### config.mk
export PLATFORM = asap7
export DESIGN_NAME = function_bist
export DESIGN_NICKNAME = d
export VERILOG_FILES = /design/src/rtl/function_bist_pkg.sv /design/src/rtl/function_bist_settle.sv /design/src/rtl/function_bist.sv
export SDC_FILE = /design/constraint.sdc
export NUM_CORES = 1
export LEC_CHECK = 0
export BUFFER_PORTS_ARGS = -buffer_cell BUFx3_ASAP7_75t_R
export CAP_MARGIN = 15
export CORE_MARGIN = 0.75
export CORE_UTILIZATION = 45
export CORNER = BC
export DETAILED_ROUTE_END_ITERATION = 6
export GPL_TIMING_DRIVEN = 1
export PLACE_DENSITY = 0.67
export SLEW_MARGIN = 0
export SYNTH_ARGS = -nofsm -noshare
export SYNTH_HDL_FRONTEND = slang
export SYNTH_SLANG_ARGS = --single-unit
### constraint.sdc
# times in ps, capacitances in fF
create_clock -name clk -period 212 [get_ports clk]
set_clock_uncertainty 5 [all_clocks]
set_input_delay 42.4 -clock clk [delete_from_list [all_inputs] [get_ports clk]]
set_output_delay 42.4 -clock clk [all_outputs]
set_load 5 [all_outputs]
### src/rtl/function_bist_pkg.sv
// Shared definitions for the function_bist self-test sequencer.
//   state_t  : sequencer states
//   NUM_VEC  : number of exhaustive input vectors
//   VEC_W    : width of the function block input vector
//   expected : golden model of the block under test, f = x3 & (x1 | x2)
package function_bist_pkg;

   typedef enum logic [1:0] {IDLE, DRIVE, DONE} state_t;

   localparam int unsigned NUM_VEC = 16;
   localparam int unsigned VEC_W   = 4;

   function automatic logic expected(input logic [VEC_W-1:0] v);
      return v[3] & (v[1] | v[2]);
   endfunction

endpackage

### src/rtl/function_bist_settle.sv
// Per-vector settle counter for function_bist.
//   clk   : rising-edge clock
//   rst_n : synchronous active-low reset
//   load  : force the counter back to zero (priority over en)
//   en    : advance the counter by one
//   hit   : counter has reached SETTLE; the current vector is ready to sample
module function_bist_settle #(
   parameter int unsigned SETTLE = 1
) (
   input  logic clk,
   input  logic rst_n,
   input  logic load,
   input  logic en,
   output logic hit
);

   logic [3:0] cnt;

   // The counter runs 0..SETTLE, so each vector is held for SETTLE+1 cycles.
   always_ff @(posedge clk) begin
      if (!rst_n) begin
         cnt <= 4'd0;
      end else if (load) begin
         cnt <= 4'd0;
      end else if (en) begin
         cnt <= cnt + 4'd1;
      end
   end

   assign hit = (cnt == 4'(SETTLE));

endmodule

### src/rtl/function_bist.sv
// Self-test sequencer and response checker for the combinational block
// f = x3 & (x1 | x2). Walks all 16 vectors in ascending order, samples the
// block's response after each settle window and compares it to the golden model.
//   clk, rst_n     : clock, synchronous active-low reset
//   start          : begin a run (accepted in IDLE or DONE)
//   abort          : cancel a run; also clears done/pass when idle
//   dut_out        : response from the function block
//   vec            : drives {x3,x2,x1,x0} of the function block
//   busy, done     : run in progress / sticky run complete
//   pass           : no mismatches seen (valid with done)
//   fail_cnt       : mismatch count 0..16
//   first_fail(_vld): first mismatching vector and its valid flag
//   resp_vec       : sampled response per vector (only with FUNCTION_BIST_RESP_EN)
// Optional feature macro: FUNCTION_BIST_RESP_EN.
module function_bist
   import function_bist_pkg::*;
#(
   parameter int unsigned SETTLE = 1
) (
   input  logic        clk,
   input  logic        rst_n,
   input  logic        start,
   input  logic        abort,
   input  logic        dut_out,
   output logic [3:0]  vec,
   output logic        busy,
   output logic        done,
   output logic        pass,
   output logic [4:0]  fail_cnt,
   output logic [3:0]  first_fail,
   output logic        first_fail_vld
`ifdef FUNCTION_BIST_RESP_EN
   ,
   output logic [15:0] resp_vec
`endif
);

   state_t     state;
   logic       hit;
   logic       mismatch;
   logic [4:0] fail_inc;

   // Counter sits at zero outside DRIVE and restarts at each vector boundary.
   function_bist_settle #(
      .SETTLE (SETTLE)
   ) u_settle (
      .clk   (clk),
      .rst_n (rst_n),
      .load  ((state != DRIVE) || hit),
      .en    (state == DRIVE),
      .hit   (hit)
   );

   assign mismatch = (dut_out != expected(vec));
   assign fail_inc = fail_cnt + {4'd0, mismatch};

   always_ff @(posedge clk) begin
      if (!rst_n) begin
         state          <= IDLE;
         vec            <= 4'd0;
         busy           <= 1'b0;
         done           <= 1'b0;
         pass           <= 1'b0;
         fail_cnt       <= 5'd0;
         first_fail     <= 4'd0;
         first_fail_vld <= 1'b0;
`ifdef FUNCTION_BIST_RESP_EN
         resp_vec       <= 16'd0;
`endif
      end else begin
         unique case (state)
            IDLE, DONE: begin
               if (abort) begin
                  state <= IDLE;
                  vec   <= 4'd0;
                  done  <= 1'b0;
                  pass  <= 1'b0;
               end else if (start) begin
                  state          <= DRIVE;
                  vec            <= 4'd0;
                  busy           <= 1'b1;
                  done           <= 1'b0;
                  pass           <= 1'b0;
                  fail_cnt       <= 5'd0;
                  first_fail     <= 4'd0;
                  first_fail_vld <= 1'b0;
`ifdef FUNCTION_BIST_RESP_EN
                  resp_vec       <= 16'd0;
`endif
               end
            end
            DRIVE: begin
               // abort wins over the sample; partial results are kept.
               if (abort) begin
                  state <= IDLE;
                  vec   <= 4'd0;
                  busy  <= 1'b0;
                  done  <= 1'b0;
                  pass  <= 1'b0;
               end else if (hit) begin
                  fail_cnt <= fail_inc;
                  if (mismatch && !first_fail_vld) begin
                     first_fail     <= vec;
                     first_fail_vld <= 1'b1;
                  end
`ifdef FUNCTION_BIST_RESP_EN
                  resp_vec[vec] <= dut_out;
`endif
                  if (vec == 4'(NUM_VEC - 1)) begin
                     state <= DONE;
                     busy  <= 1'b0;
                     done  <= 1'b1;
                     pass  <= (fail_inc == 5'd0);
                  end else begin
                     vec <= vec + 4'd1;
                  end
               end
            end
            default: state <= IDLE;
         endcase
      end
   end

endmodule
Word-level counts from Yosys, hierarchy flattened. Index checks and enable logic that the tools add are counted.

Shifts and indexed selects: 0. Eq/ne operators: 15. Divide/modulo/power cells: 0. Muxes and demuxes: 43. Bitwise logic cells: 3. Reduce and logical (&&, ||, !) cells: 14. Add/subtract/negate cells: 3. $lt $le $gt $ge: 0. Multipliers: 0.

Operator list (count): 4-bit 2-to-1 mux (9); 5-bit 2-to-1 mux (4); 1-bit 2-to-1 mux (17); 4-bit case mux with 2 select lines (2); 3-bit != test (second input constant) (4); 2-bit 2-to-1 mux (5); 2-bit != test (second input constant) (5); 5-bit case mux with 2 select lines (1); 5-bit AND reduction (2); 4-bit by 1-bit adder with 4-bit output (second input constant) (2); 1-bit case mux with 2 select lines (4); 4-bit AND reduction (2); 6-bit AND reduction (1); 5-bit by 1-bit adder with 5-bit output (1); 5-bit zero test (1); 4-bit by 1-bit == test with 1-bit output (second input constant) (1); 4-bit == test (second input constant) (1); 2-bit case mux with 2 select lines (1); 2-bit OR reduction (2); 3-bit AND reduction (1); 2-bit by 1-bit == test with 1-bit output (second input constant) (1); 2-bit == test (second input constant) (1); 2-bit zero test (1); 2-bit by 1-bit != test with 1-bit output (second input constant) (1); 8 further kinds (8).

Logic and storage cells: 87. Bits in latches: 0. Input port bits: 5. Memories kept: 0. RAM bits: 0. Register bits after elaboration: 23. Output and inout port bits: 17. Memory bits (read-only): 0.

Longest topological paths before layout. Gate-level depths: netlist of the first run.

Depth in word-level cells: 9. Mapped depth: 6. Mapped depth without buffers: 5.

Modules after synthesis. Synthesis of the first run repeated with hierarchy kept, for this count alone.

Cells, all modules: 145. Area, all modules: 18.342 sq um.

Modules (own cells, without submodules): function_bist (seq. area each 5.540 sq um, area each 15.207 sq um, cells each 121, times used 1); function_bist_settle (seq. area each 1.166 sq um, area each 3.135 sq um, cells each 24, times used 1).

Least setup slack after synthesis of the first run. Ideal clock, no wire load.

Path kind: flip-flop to flip-flop. From: register u_settle.cnt[0]. To: register fail_cnt[2]. Data required time: 191.8 ps. Arrival time: 172.5 ps. Clock period less this slack: 192.7 ps. Cell stages (with the launch flop): 7. Setup slack: 19.3 ps. Library setup time: 15.2 ps. Path buffers: 1. Cells stage by stage: DFFHQNx1 INVx1 AND4x1 BUFx3 AND2x2 AND5x1 OA31x2.

Cells in the longest elaborated chain, start to end: 3.

RTL lines: from (decl) (RTL line function_bist_settle.sv:17) `logic [3:0] cnt;`; from (signal assigned) (RTL line function_bist_settle.sv:26) `cnt <= cnt + 4'd1;`; 4-bit by 1-bit == test with 1-bit output (RTL line function_bist_settle.sv:30) `assign hit = (cnt == 4'(SETTLE));`; 2-bit != test (no line); 5-bit AND reduction (no line); to (signal assigned) (RTL line function_bist.sv:101) `fail_cnt <= fail_inc;`; to (decl) (RTL line function_bist.sv:29) `output logic [4:0] fail_cnt,`.

No other way between the ends. A chain may end at the register's enable or synchronous reset.

Final worst setup path of the first run.
From: register state[0]. To: register first_fail[0].

Cells in the longest elaborated chain, start to end: 4. Elaborated cells on any way between the ends: 12. Classes of those cells: 7 x eq/ne; 1 x mux; 4 x reduce/logical.

RTL lines: from (decl) (RTL line function_bist.sv:38) `state_t state;`; from (signal assigned) (RTL line function_bist.sv:59) `state <= IDLE;`; from (signal assigned) (RTL line function_bist.sv:74) `state <= IDLE;`; from (signal assigned) (RTL line function_bist.sv:79) `state <= DRIVE;`; 2-bit == test or 2-bit zero test (tied branches) (RTL line function_bist.sv:71) `unique case (state)`; 2-bit OR reduction (RTL line function_bist.sv:71); 2-bit != test (no line) or 2-bit nonzero test (tied branches); 6-bit AND reduction (no line); to (signal assigned) (RTL line function_bist.sv:103) `first_fail <= vec;`; to (decl) (RTL line function_bist.sv:30) `output logic [3:0] first_fail,`.

Parallel ways exist; a longest one is shown, timed or not.

==> impl_metrics.env, run 1 <==
export IMPL_post_drt_wl_per_cell_um=1.43
export IMPL_post_dp_cell_area_um2=20.9
export IMPL_yosys_top_cells_count="29 x INVx1, 23 x DFFHQNx1, 11 x AND3x1"
export IMPL_p_sw_mw=0.0686
export IMPL_root_buffer="BUFx2"
export IMPL_slew_headroom=0.871
export IMPL_grt_overflow_total=0
export IMPL_max_cap_violations=0
export IMPL_finalHoldViolations=0
export IMPL_synth_largest_area_cell="DFFHQNx1"
export IMPL_drt_total_wl_um=304
export IMPL_p_seq_frac=0.609
export IMPL_drc=0
export IMPL_insertion_delay_ps=36
export IMPL_crit_arrival_ps=204
export IMPL_slowest_delay_ps=50
export IMPL_syn_area_um2=17.4
export IMPL_netlist_area_leader_share=0.386
export IMPL_grt_pass1_wl_um=525
export IMPL_worst_slew_pin_slew_ps=41.3
export IMPL_clock_fmax_ghz=5.37
export IMPL_first_global_vias=1221
export IMPL_numCtsBuffers=3
export IMPL_r2r_setup_slack_ps=26
export IMPL_initial_core_util=0.472
export IMPL_area_delta_synth_final_pct=21.8
export IMPL_cp_required_ps=230
export IMPL_cts_tree="built"
export IMPL_portBuffers=21
export IMPL_synth_seq_cells=23
export IMPL_timing_critical_path_mode_cell="AND3x1"
export IMPL_wl_m3_um=147
export IMPL_synthCells=140
export IMPL_start_kind="flop"
export IMPL_drive_gt1_frac=0.349
export IMPL_grt_util_m4=0.0242
export IMPL_path_delay_family="simple AND/OR/NAND/NOR gates"
export IMPL_crit_start="state[0]$_SDFFE_PN0P_"
export IMPL_first_pass_iters=3
export IMPL_wl_m4_um=20
export IMPL_comb_power_share=0.119
export IMPL_synthFlopType="DFFHQNx1"
export IMPL_criticalPathCategory="flop to flop"
export IMPL_antenna_left=0
export IMPL_first_iter_violations=39
export IMPL_cpMaxStageDelayCell="DFFHQNx1"
export IMPL_m2_length_um=128
export IMPL_yosysSeqAreaShare=0.386
export IMPL_gp_congestion=0.496
export IMPL_synth_avg_cell_area_um2=0.124
export IMPL_yosys_warnings=1
export IMPL_die_h_um=7.72
export IMPL_crit_buf_inv=2
export IMPL_clock_sinks=23
export IMPL_r2r_start="state[0]$_SDFFE_PN0P_"
export IMPL_grt_use_total=0.0692
export IMPL_ys_types=30
export IMPL_power_density_nw_per_um2=12800
export IMPL_fin_crit_ps=186
export IMPL_cts_clk_slew_worst_paths_ps=28
export IMPL_die_width_um=7.72
export IMPL_outcome="complete, no violations"
export IMPL_end_kind="flop"
export IMPL_syn_nets=145
export IMPL_num_rows=22
export IMPL_min_path_type="input pin to flop"
export IMPL_intPower_mw=0.202
export IMPL_final_area_um2=21.2
export IMPL_ir_drop_v=0.00383
export IMPL_grt_max_degree=21
export IMPL_layout_nets=175
export IMPL_leakage_nw=13.8
export IMPL_crit_chain="INVx1 -> AND3x1 -> BUFx3 -> AND3x1 -> NAND2x1 -> OAI22x1"
export IMPL_switching_share=0.253
export IMPL_io_pins=22
export IMPL_setup_violations=0
export IMPL_synth_area_leaders="DFFHQNx1 39%, INVx1 7.3%, AND3x1 5.5%"
export IMPL_m3_usage=0.139
export IMPL_synth_most_common_cell="INVx1"
export IMPL_power_share_clock=0.272
export IMPL_period_share=0.878
export IMPL_cts_path_max_buffers=2
export IMPL_hpwl_um=245
export IMPL_post_cts_resized=0
export IMPL_vias=1323
export IMPL_maxSlewViolCount=0
export IMPL_rsz0062_at_grt="false"
export IMPL_min_from="rst_n"
export IMPL_path_max_fanout=5
export IMPL_htree_levels=1
export IMPL_synthArstFlopShare=0
export IMPL_setup_tns_final_ps=0
export IMPL_die_area_um2=59.6
export IMPL_routed_via_density=6.21
export IMPL_n_antenna_cell=0
export IMPL_gr_usage_m2=0.157
export IMPL_core_um2=36.9
export IMPL_hold_buffers=0
export IMPL_postCtsSetupBuffers=0
export IMPL_busiest_layer="M2"
cells in the final DEF (no fill, tap or decap):
| cell | n |
|---|---|
| BUFx3 | 28 |
| AND5x1 | 3 |
| OA21x2 | 8 |
| OAI22x1 | 3 |
| OR3x4 | 1 |
| XNOR2x2 | 2 |
| OR3x1 | 5 |
| AO32x1 | 3 |
| XNOR2x1 | 1 |
| INVx1 | 29 |
| XOR2x2 | 2 |
| AND2x2 | 6 |
| AOI21x1 | 4 |
| AO33x2 | 1 |
| NAND2x1 | 4 |
| AO21x2 | 1 |
| OR5x1 | 2 |
| OR4x2 | 2 |
| BUFx2 | 4 |
| AO21x1 | 5 |
| OAI21x1 | 5 |
| DFFHQNx1 | 23 |
| AO221x1 | 1 |
| OR4x1 | 4 |
| AND4x2 | 1 |
| OA211x2 | 2 |
| OA31x2 | 1 |
| AND4x1 | 5 |
| NOR2x1 | 2 |
| AND3x1 | 11 |
cells by family after synthesis:
family                 Yosys count  synth area share
AND/OR/NAND/NOR                 46             0.255
AO/OA/AOI/OAI                   34             0.226
buffers and inverters           32            0.0863
flip-flops                      23             0.386
XOR/XNOR                         5            0.0469
metrics by stage:
stage | worst slack (ps) | hold WS [ps] | utilization | total power [mW] | cells
floorplan | 19.3 | 29.4 | - | 0.197 | 140
global placement | 24.6 | 30.2 | 0.566 | 0.204 | 209
global route | 18.6 | 18.8 | 0.574 | 0.281 | 213
finish | 25.8 | 20.0 | 0.574 | 0.271 | 213
detailed placement | 22.4 | 30.4 | 0.566 | 0.204 | 209
CTS | 25.8 | 18.8 | 0.574 | 0.273 | 213
worst min-delay path: cells and delay by family:
| kind | cells | cell delay [ps] |
|---|---|---|
| buf+inv | 2 | 22 |
| compound gates | 1 | 8 |
sequential cells by signal, summed over array words and instances (netlist names):
| name | cells |
|---|---|
| busy | 1 |
| first_fail_vld | 1 |
| vec | 4 |
| first_fail | 4 |
| state | 2 |
| u_settle.cnt | 4 |
| pass | 1 |
| done | 1 |
| fail_cnt | 5 |
cell type report:
| class | instances | area, µm² |
|---|---|---|
| clock buffer | 4 | 0.292 |
| sequential | 23 | 6.71 |
| timing repair buffer | 28 | 2.45 |
| inverter | 29 | 1.27 |
| tap | 44 | 1.28 |
| multi-input combinational | 85 | 9.19 |
| fill | 216 | 15.7 |
power groups by stage:
| stage | registers (mW) | logic [mW] | clock network (mW) |
|---|---|---|---|
| 2_1_floorplan | 0.172 | 0.0250 | 0 |
| 3_3_place_gp | 0.172 | 0.0322 | 0 |
| 3_5_place_dp | 0.172 | 0.0322 | 0 |
| 4_1_cts | 0.165 | 0.0323 | 0.0758 |
| 5_1_grt | 0.165 | 0.0340 | 0.0814 |
| 6_report | 0.165 | 0.0322 | 0.0738 |
routing by layer:
metal | up-vias | part of all wire
M1 | 550 | -
M2 | 698 | 0.42
M3 | 63 | 0.48
M4 | 12 | 0.066
M5 | 0 | 0.026
M6 | 0 | 0
M7 | - | 0
worst paths after layout:
path,end,cells past startpoint
min reg2reg,first_fail[1]$_SDFFE_PN0P_,1
max reg2reg,first_fail[0]$_SDFFE_PN0P_,6
min,state[0]$_SDFFE_PN0P_,3
max,first_fail[0]$_SDFFE_PN0P_,6
Power figures use the tool's default switching activity.
==> run 2, diff against run 1 <==
--- a/config.mk
+++ b/config.mk
@@ -5,14 +5,15 @@
 export SDC_FILE = /design/constraint.sdc
 export NUM_CORES = 1
 export LEC_CHECK = 0
+export ABC_AREA = 1
 export BUFFER_PORTS_ARGS = -buffer_cell BUFx3_ASAP7_75t_R
-export CAP_MARGIN = 15
+export CAP_MARGIN = 20
 export CORE_MARGIN = 0.75
 export CORE_UTILIZATION = 45
 export CORNER = BC
 export DETAILED_ROUTE_END_ITERATION = 6
 export GPL_TIMING_DRIVEN = 1
-export PLACE_DENSITY = 0.67
+export PLACE_DENSITY = 0.66
 export SLEW_MARGIN = 0
 export SYNTH_ARGS = -nofsm -noshare
 export SYNTH_HDL_FRONTEND = slang
==> impl_metrics.env, run 2 <==
export IMPL_outcome="complete, no violations"
export IMPL_p_seq_frac=0.591
export IMPL_postCtsSetupBuffers=0
export IMPL_first_global_vias=1524
export IMPL_root_buffer="BUFx2"
export IMPL_setup_tns_final_ps=0
export IMPL_gr_usage_m2=0.146
export IMPL_synth_comb_area_leader="simple AND/OR/NAND/NOR gates"
export IMPL_busiest_layer="M3"
export IMPL_cts_path_max_buffers=2
export IMPL_power_density_nw_per_um2=11300
export IMPL_grt_pass1_wl_um=627
export IMPL_yosys_area_share_simple=0.309
export IMPL_synth_compound_area_frac=0.254
export IMPL_portBuffers=21
export IMPL_yosys_warnings=1
export IMPL_core_um2=45.9
export IMPL_finalHoldViolations=0
export IMPL_grt_use_total=0.0724
export IMPL_htree_levels=1
export IMPL_worst_slew_pin_slew_ps=53.4
export IMPL_synth_seq_cells=23
export IMPL_drc=0
export IMPL_finalNonFillerCells=253
export IMPL_drt_total_wl_um=368
export IMPL_setup_violations=0
export IMPL_drive_gt1_frac=0.355
export IMPL_max_cap_violations=0
export IMPL_grt_overflow_total=0
export IMPL_fin_crit_ps=197
export IMPL_synthFlopType="DFFHQNx1"
export IMPL_end_kind="flop"
export IMPL_timing_critical_path_mode_cell="OA21x2"
export IMPL_layout_common_cells="30 x INVx1, 30 x BUFx3, 23 x DFFHQNx1, 16 x NOR2x1, 15 x OA21x2"
export IMPL_rsz0062_at_grt="false"
export IMPL_insertion_delay_ps=37
export IMPL_synth_fa_ha_area_frac=0
export IMPL_criticalPathCategory="flop to flop"
export IMPL_yosys_top_cells_count="30 x INVx1, 23 x DFFHQNx1, 16 x NOR2x1"
export IMPL_slowest_delay_ps=52
export IMPL_synth_most_common_cell="INVx1"
export IMPL_synth_area_leaders="DFFHQNx1 32%, OA21x2 7.3%, AOI21x1 6.7%"
export IMPL_area_delta_synth_final_pct=18.0
export IMPL_initial_core_util=0.458
export IMPL_first_iter_violations=8
export IMPL_post_cts_resized=0
export IMPL_crit_chain="INVx1 -> NOR2x1 -> NAND2x1 -> OA21x2 -> OAI21x1 -> AOI21x1 -> AND2x2 -> OA21x2"
export IMPL_m3_usage=0.157
export IMPL_intPower_mw=0.202
export IMPL_crit_buf_inv=1
export IMPL_clock_fmax_ghz=5.07
export IMPL_ir_drop_v=0.00224
export IMPL_numCtsBuffers=3
export IMPL_grt_util_m4=0.0182
export IMPL_cp_required_ps=237
export IMPL_crit_arrival_ps=222
export IMPL_largest_register_ffs=5
export IMPL_layout_nets=209
export IMPL_num_rows=25
export IMPL_first_pass_iters=2
export IMPL_vias=1479
export IMPL_die_h_um=8.34
export IMPL_power_share_clock=0.284
export IMPL_maxSlewViolCount=0
export IMPL_cts_clk_slew_worst_paths_ps=31
export IMPL_io_pins=22
export IMPL_synthCells=174
export IMPL_syn_area_um2=21.0
export IMPL_hold_buffers=0
export IMPL_switching_share=0.276
export IMPL_cpMaxStageDelayCell="DFFHQNx1"
export IMPL_dp_cells=249
export IMPL_ys_types=25
export IMPL_die_area_um2=69.5
export IMPL_path_delay_family="compound AO/OA/AOI/OAI gates"
export IMPL_gp_congestion=0.511
export IMPL_grt_max_degree=16
export IMPL_n_antenna_cell=0
export IMPL_netlist_area_leader_share=0.319
export IMPL_slew_headroom=0.833
export IMPL_post_drt_wl_per_cell_um=1.45
export IMPL_yosysSeqAreaShare=0.319
export IMPL_synth_largest_area_cell="DFFHQNx1"
export IMPL_hpwl_um=298
export IMPL_leakage_nw=16.1
export IMPL_min_path_type="input pin to flop"
export IMPL_comb_power_share=0.125
export IMPL_period_share=0.930
export IMPL_fillers=263
export IMPL_die_width_um=8.34
export IMPL_synth_avg_cell_area_um2=0.121
export IMPL_path_max_fanout=5
export IMPL_clock_sinks=23
export IMPL_routed_via_density=5.85
export IMPL_antenna_left=0
export IMPL_synth_xor_area_frac=0.0229
export IMPL_synthArstFlopShare=0
export IMPL_start_kind="flop"
export IMPL_syn_nets=179
export IMPL_largest_register="fail_cnt"
export IMPL_p_sw_mw=0.0771
export IMPL_cts_tree="built"
-- run 2: cell count changes after synthesis, sizes merged, moves of 4 or more --
cell	previous run	this run
NAND3	0	4
OAI21	5	11
AND4	6	1
AND2	6	11
NOR2	2	20
OR3	6	1
OA21	8	15
NAND2	4	14
AOI21	4	12
AND3	11	7
-- run 2: cell families after synthesis --
kind of cell / count (synthesis)
AND/OR/NAND/NOR: 63
flip-flops: 23
AO/OA/AOI/OAI: 48
XOR/XNOR: 3
buffers and inverters: 37
-- run 2: per-stage QoR --
step	hold slack [ps]	total power, mW	setup slack (ps)	area (µm²)	utilization
global route	19.5	0.286	8.85	24.8	0.540
detailed placement	42.5	0.206	14.3	24.5	0.534
global placement	41.4	0.206	17.0	24.5	0.534
floorplan	37.4	0.198	16.3	21.0	-
CTS	20.8	0.279	17.1	24.8	0.540
finish	21.3	0.279	14.8	24.8	0.540
-- run 2: power by group through the flow --
stage	clock network [mW]	registers (mW)	logic, mW
2_1_floorplan	0	0.172	0.0263
3_3_place_gp	0	0.172	0.0346
3_5_place_dp	0	0.172	0.0349
4_1_cts	0.0792	0.165	0.0349
5_1_grt	0.0842	0.165	0.0365
6_report	0.0793	0.165	0.0349
-- run 2: path summary, 6_finish.rpt --
check	start	to	slack, ps	depth (start not counted)
min reg2reg	vec[1]$_SDFFE_PN0P_	vec[1]$_SDFFE_PN0P_	43	1
max	state[0]$_SDFFE_PN0P_	vec[2]$_SDFFE_PN0P_	15	8
max reg2reg	state[0]$_SDFFE_PN0P_	vec[2]$_SDFFE_PN0P_	15	8
min	rst_n	state[0]$_SDFFE_PN0P_	21	2
-- run 2: final cells by class --
type	instances	area, µm²	share of cell area
clock buffers	4	0.292	0.0118
inverters	32	1.43	0.0576
multi-input cells	114	12.3	0.496
flip-flops and latches	23	6.71	0.270
well taps	50	1.46	0.0588
repair buffers	30	2.62	0.106
-- run 2: layer usage --
layer  vias up  wire, µm
M1         616         -
M2         792       143
M3          56       192
M4          15        20
M5           0        10
M6           0         0
M7           -         0
==> run 3, diff against run 2 <==
--- a/config.mk
+++ b/config.mk
@@ -8,12 +8,14 @@
 export ABC_AREA = 1
 export BUFFER_PORTS_ARGS = -buffer_cell BUFx3_ASAP7_75t_R
 export CAP_MARGIN = 20
+export CORE_ASPECT_RATIO = 0.5
 export CORE_MARGIN = 0.75
-export CORE_UTILIZATION = 45
+export CORE_UTILIZATION = 57
 export CORNER = BC
+export CTS_CLUSTER_SIZE = 28
 export DETAILED_ROUTE_END_ITERATION = 6
 export GPL_TIMING_DRIVEN = 1
-export PLACE_DENSITY = 0.66
+export PLACE_DENSITY = 0.8
 export SLEW_MARGIN = 0
 export SYNTH_ARGS = -nofsm -noshare
 export SYNTH_HDL_FRONTEND = slang
==> impl_metrics.env, run 3 (synthesis results as in run 2) <==
export IMPL_dp_slack_ps=11.4
export IMPL_die_width_um=10.1
export IMPL_maxSlewViolCount=0
export IMPL_drive_gt1_frac=0.355
export IMPL_core_um2=34.6
export IMPL_clock_sinks=23
export IMPL_end_kind="flop"
export IMPL_insertion_delay_ps=38
export IMPL_period_share=0.939
export IMPL_post_drt_wl_per_cell_um=1.44
export IMPL_m2_length_um=137
export IMPL_vias=1501
export IMPL_hpwl_um=276
export IMPL_crit_arrival_ps=232
export IMPL_post_cts_resized=0
export IMPL_layout_nets=209
export IMPL_path_max_fanout=6
export IMPL_cts_clk_slew_worst_paths_ps=31
export IMPL_cts_tree="built"
export IMPL_grt_overflow_total=0
export IMPL_max_cap_violations=0
export IMPL_final_setup_worst_slack_ps=13.0
export IMPL_power_density_nw_per_um2=13700
export IMPL_grt_use_total=0.0786
export IMPL_wl_m3_um=154
export IMPL_routed_via_density=6.44
export IMPL_first_pass_iters=2
export IMPL_crit_chain="INVx2 -> NOR2x1 -> NAND2x2 -> INVx1 -> NAND3x1 -> AOI21x1 -> NAND3x1 -> AOI21x1"
export IMPL_grt_pass1_wl_um=587
export IMPL_start_kind="flop"
export IMPL_layout_common_cells="30 x INVx1, 30 x BUFx3, 23 x DFFHQNx1, 16 x NOR2x1, 15 x OA21x2"
export IMPL_postCtsSetupBuffers=0
export IMPL_num_rows=15
export IMPL_rsz0062_at_grt="false"
export IMPL_routed_top_layer="M5"
export IMPL_finalHoldViolations=0
export IMPL_largest_register="fail_cnt"
export IMPL_cts_path_max_buffers=2
export IMPL_fin_crit_ps=199
export IMPL_antenna_left=0
export IMPL_clock_fmax_ghz=5.03
export IMPL_largest_register_ffs=5
export IMPL_die_h_um=5.79
export IMPL_slew_headroom=0.832
export IMPL_cpMaxStageDelayCell="DFFHQNx1"
export IMPL_drc=0
export IMPL_grt_max_degree=16
export IMPL_gp_congestion=0.567
export IMPL_ir_drop_v=0.00292
export IMPL_portBuffers=21
export IMPL_initial_core_util=0.608
export IMPL_root_buffer="BUFx2"
export IMPL_hold_buffers=0
export IMPL_worst_slew_pin_slew_ps=53.8
export IMPL_min_path_type="input pin to flop"
export IMPL_drt_total_wl_um=335
export IMPL_io_pins=22
export IMPL_leakage_nw=16.5
export IMPL_die_area_um2=58.4
export IMPL_criticalPathCategory="flop to flop"
export IMPL_cp_required_ps=245
export IMPL_setup_violations=0
export IMPL_first_iter_violations=20
export IMPL_numCtsBuffers=3
export IMPL_first_global_vias=1386
export IMPL_setup_tns_final_ps=0
export IMPL_wl_m4_um=30
export IMPL_htree_levels=1
export IMPL_fillers=185
export IMPL_outcome="complete, no violations"
export IMPL_slowest_delay_ps=45
export IMPL_area_delta_synth_final_pct=17.0
export IMPL_n_antenna_cell=0
==> run 3: cell count changes in the layout (fill, tap and decap cells not counted) <==
cell    previous run  this run
BUFx24             0         1
BUFx2              4         3
==> run 3: final timing paths <==
check,slack (ps),from,endpoint,cells after the start
worst max-delay path,13,state[1]$_SDFFE_PN0P_,pass$_SDFFE_PN0P_,8
worst min-delay path,19,rst_n,vec[0]$_SDFFE_PN0P_,2
worst max register to register,13,state[1]$_SDFFE_PN0P_,pass$_SDFFE_PN0P_,8
worst min register to register,45,u_settle.cnt[2]$_SDFFE_PP0P_,u_settle.cnt[2]$_SDFFE_PP0P_,2
==> run 3: per-stage QoR <==
| step | power (mW) | utilization | instance area [µm²] | hold WS [ps] | std cells |
|---|---|---|---|---|---|
| 4_1_cts | 0.340 | 0.712 | 24.6 | 18.4 | 233 |
| 2_1_floorplan | 0.198 | - | 21.0 | 37.4 | 174 |
| 3_3_place_gp | 0.206 | 0.693 | 23.9 | 42.5 | 229 |
| 6_report | 0.338 | 0.712 | 24.6 | 19.2 | 233 |
| 5_1_grt | 0.347 | 0.712 | 24.6 | 17.5 | 233 |
| 3_5_place_dp | 0.206 | 0.693 | 23.9 | 42.8 | 229 |
==> run 3: worst max-delay path, delay by kind of cell, from the launching register on <==
family / cells / cell delay (ps)
and+or+nand+nor: 4 / 92
AOI/OAI and AO/OA: 2 / 22
buffers and inverters: 2 / 32
DFF: 1 / 45
==> run 3: layout make-up <==
type	instances	area, µm²	share of cell area
Timing Repair Buffer	30	2.62	0.107
Inverter	32	1.43	0.0581
Sequential cell	23	6.71	0.273
Multi-Input combinational cell	114	12.3	0.500
Clock buffer	4	0.656	0.0267
Tap cell	30	0.875	0.0356
==> run 3: report_power, final <==
part	internal [mW]	leakage [nW]	switching, mW
Combinational	0.0127	12.1	0.0217
Sequential	0.164	3.79	0.000975
Clock	0.0823	0.587	0.0559
==> run 3: per-layer routing <==
| metal | GRT usage | up-vias |
|---|---|---|
| M1 | - | 616 |
| M2 | 0.189 | 795 |
| M3 | 0.143 | 72 |
| M4 | 0.0297 | 18 |
| M5 | 0.0233 | 0 |
| M6 | 0 | 0 |
| M7 | 0 | - |
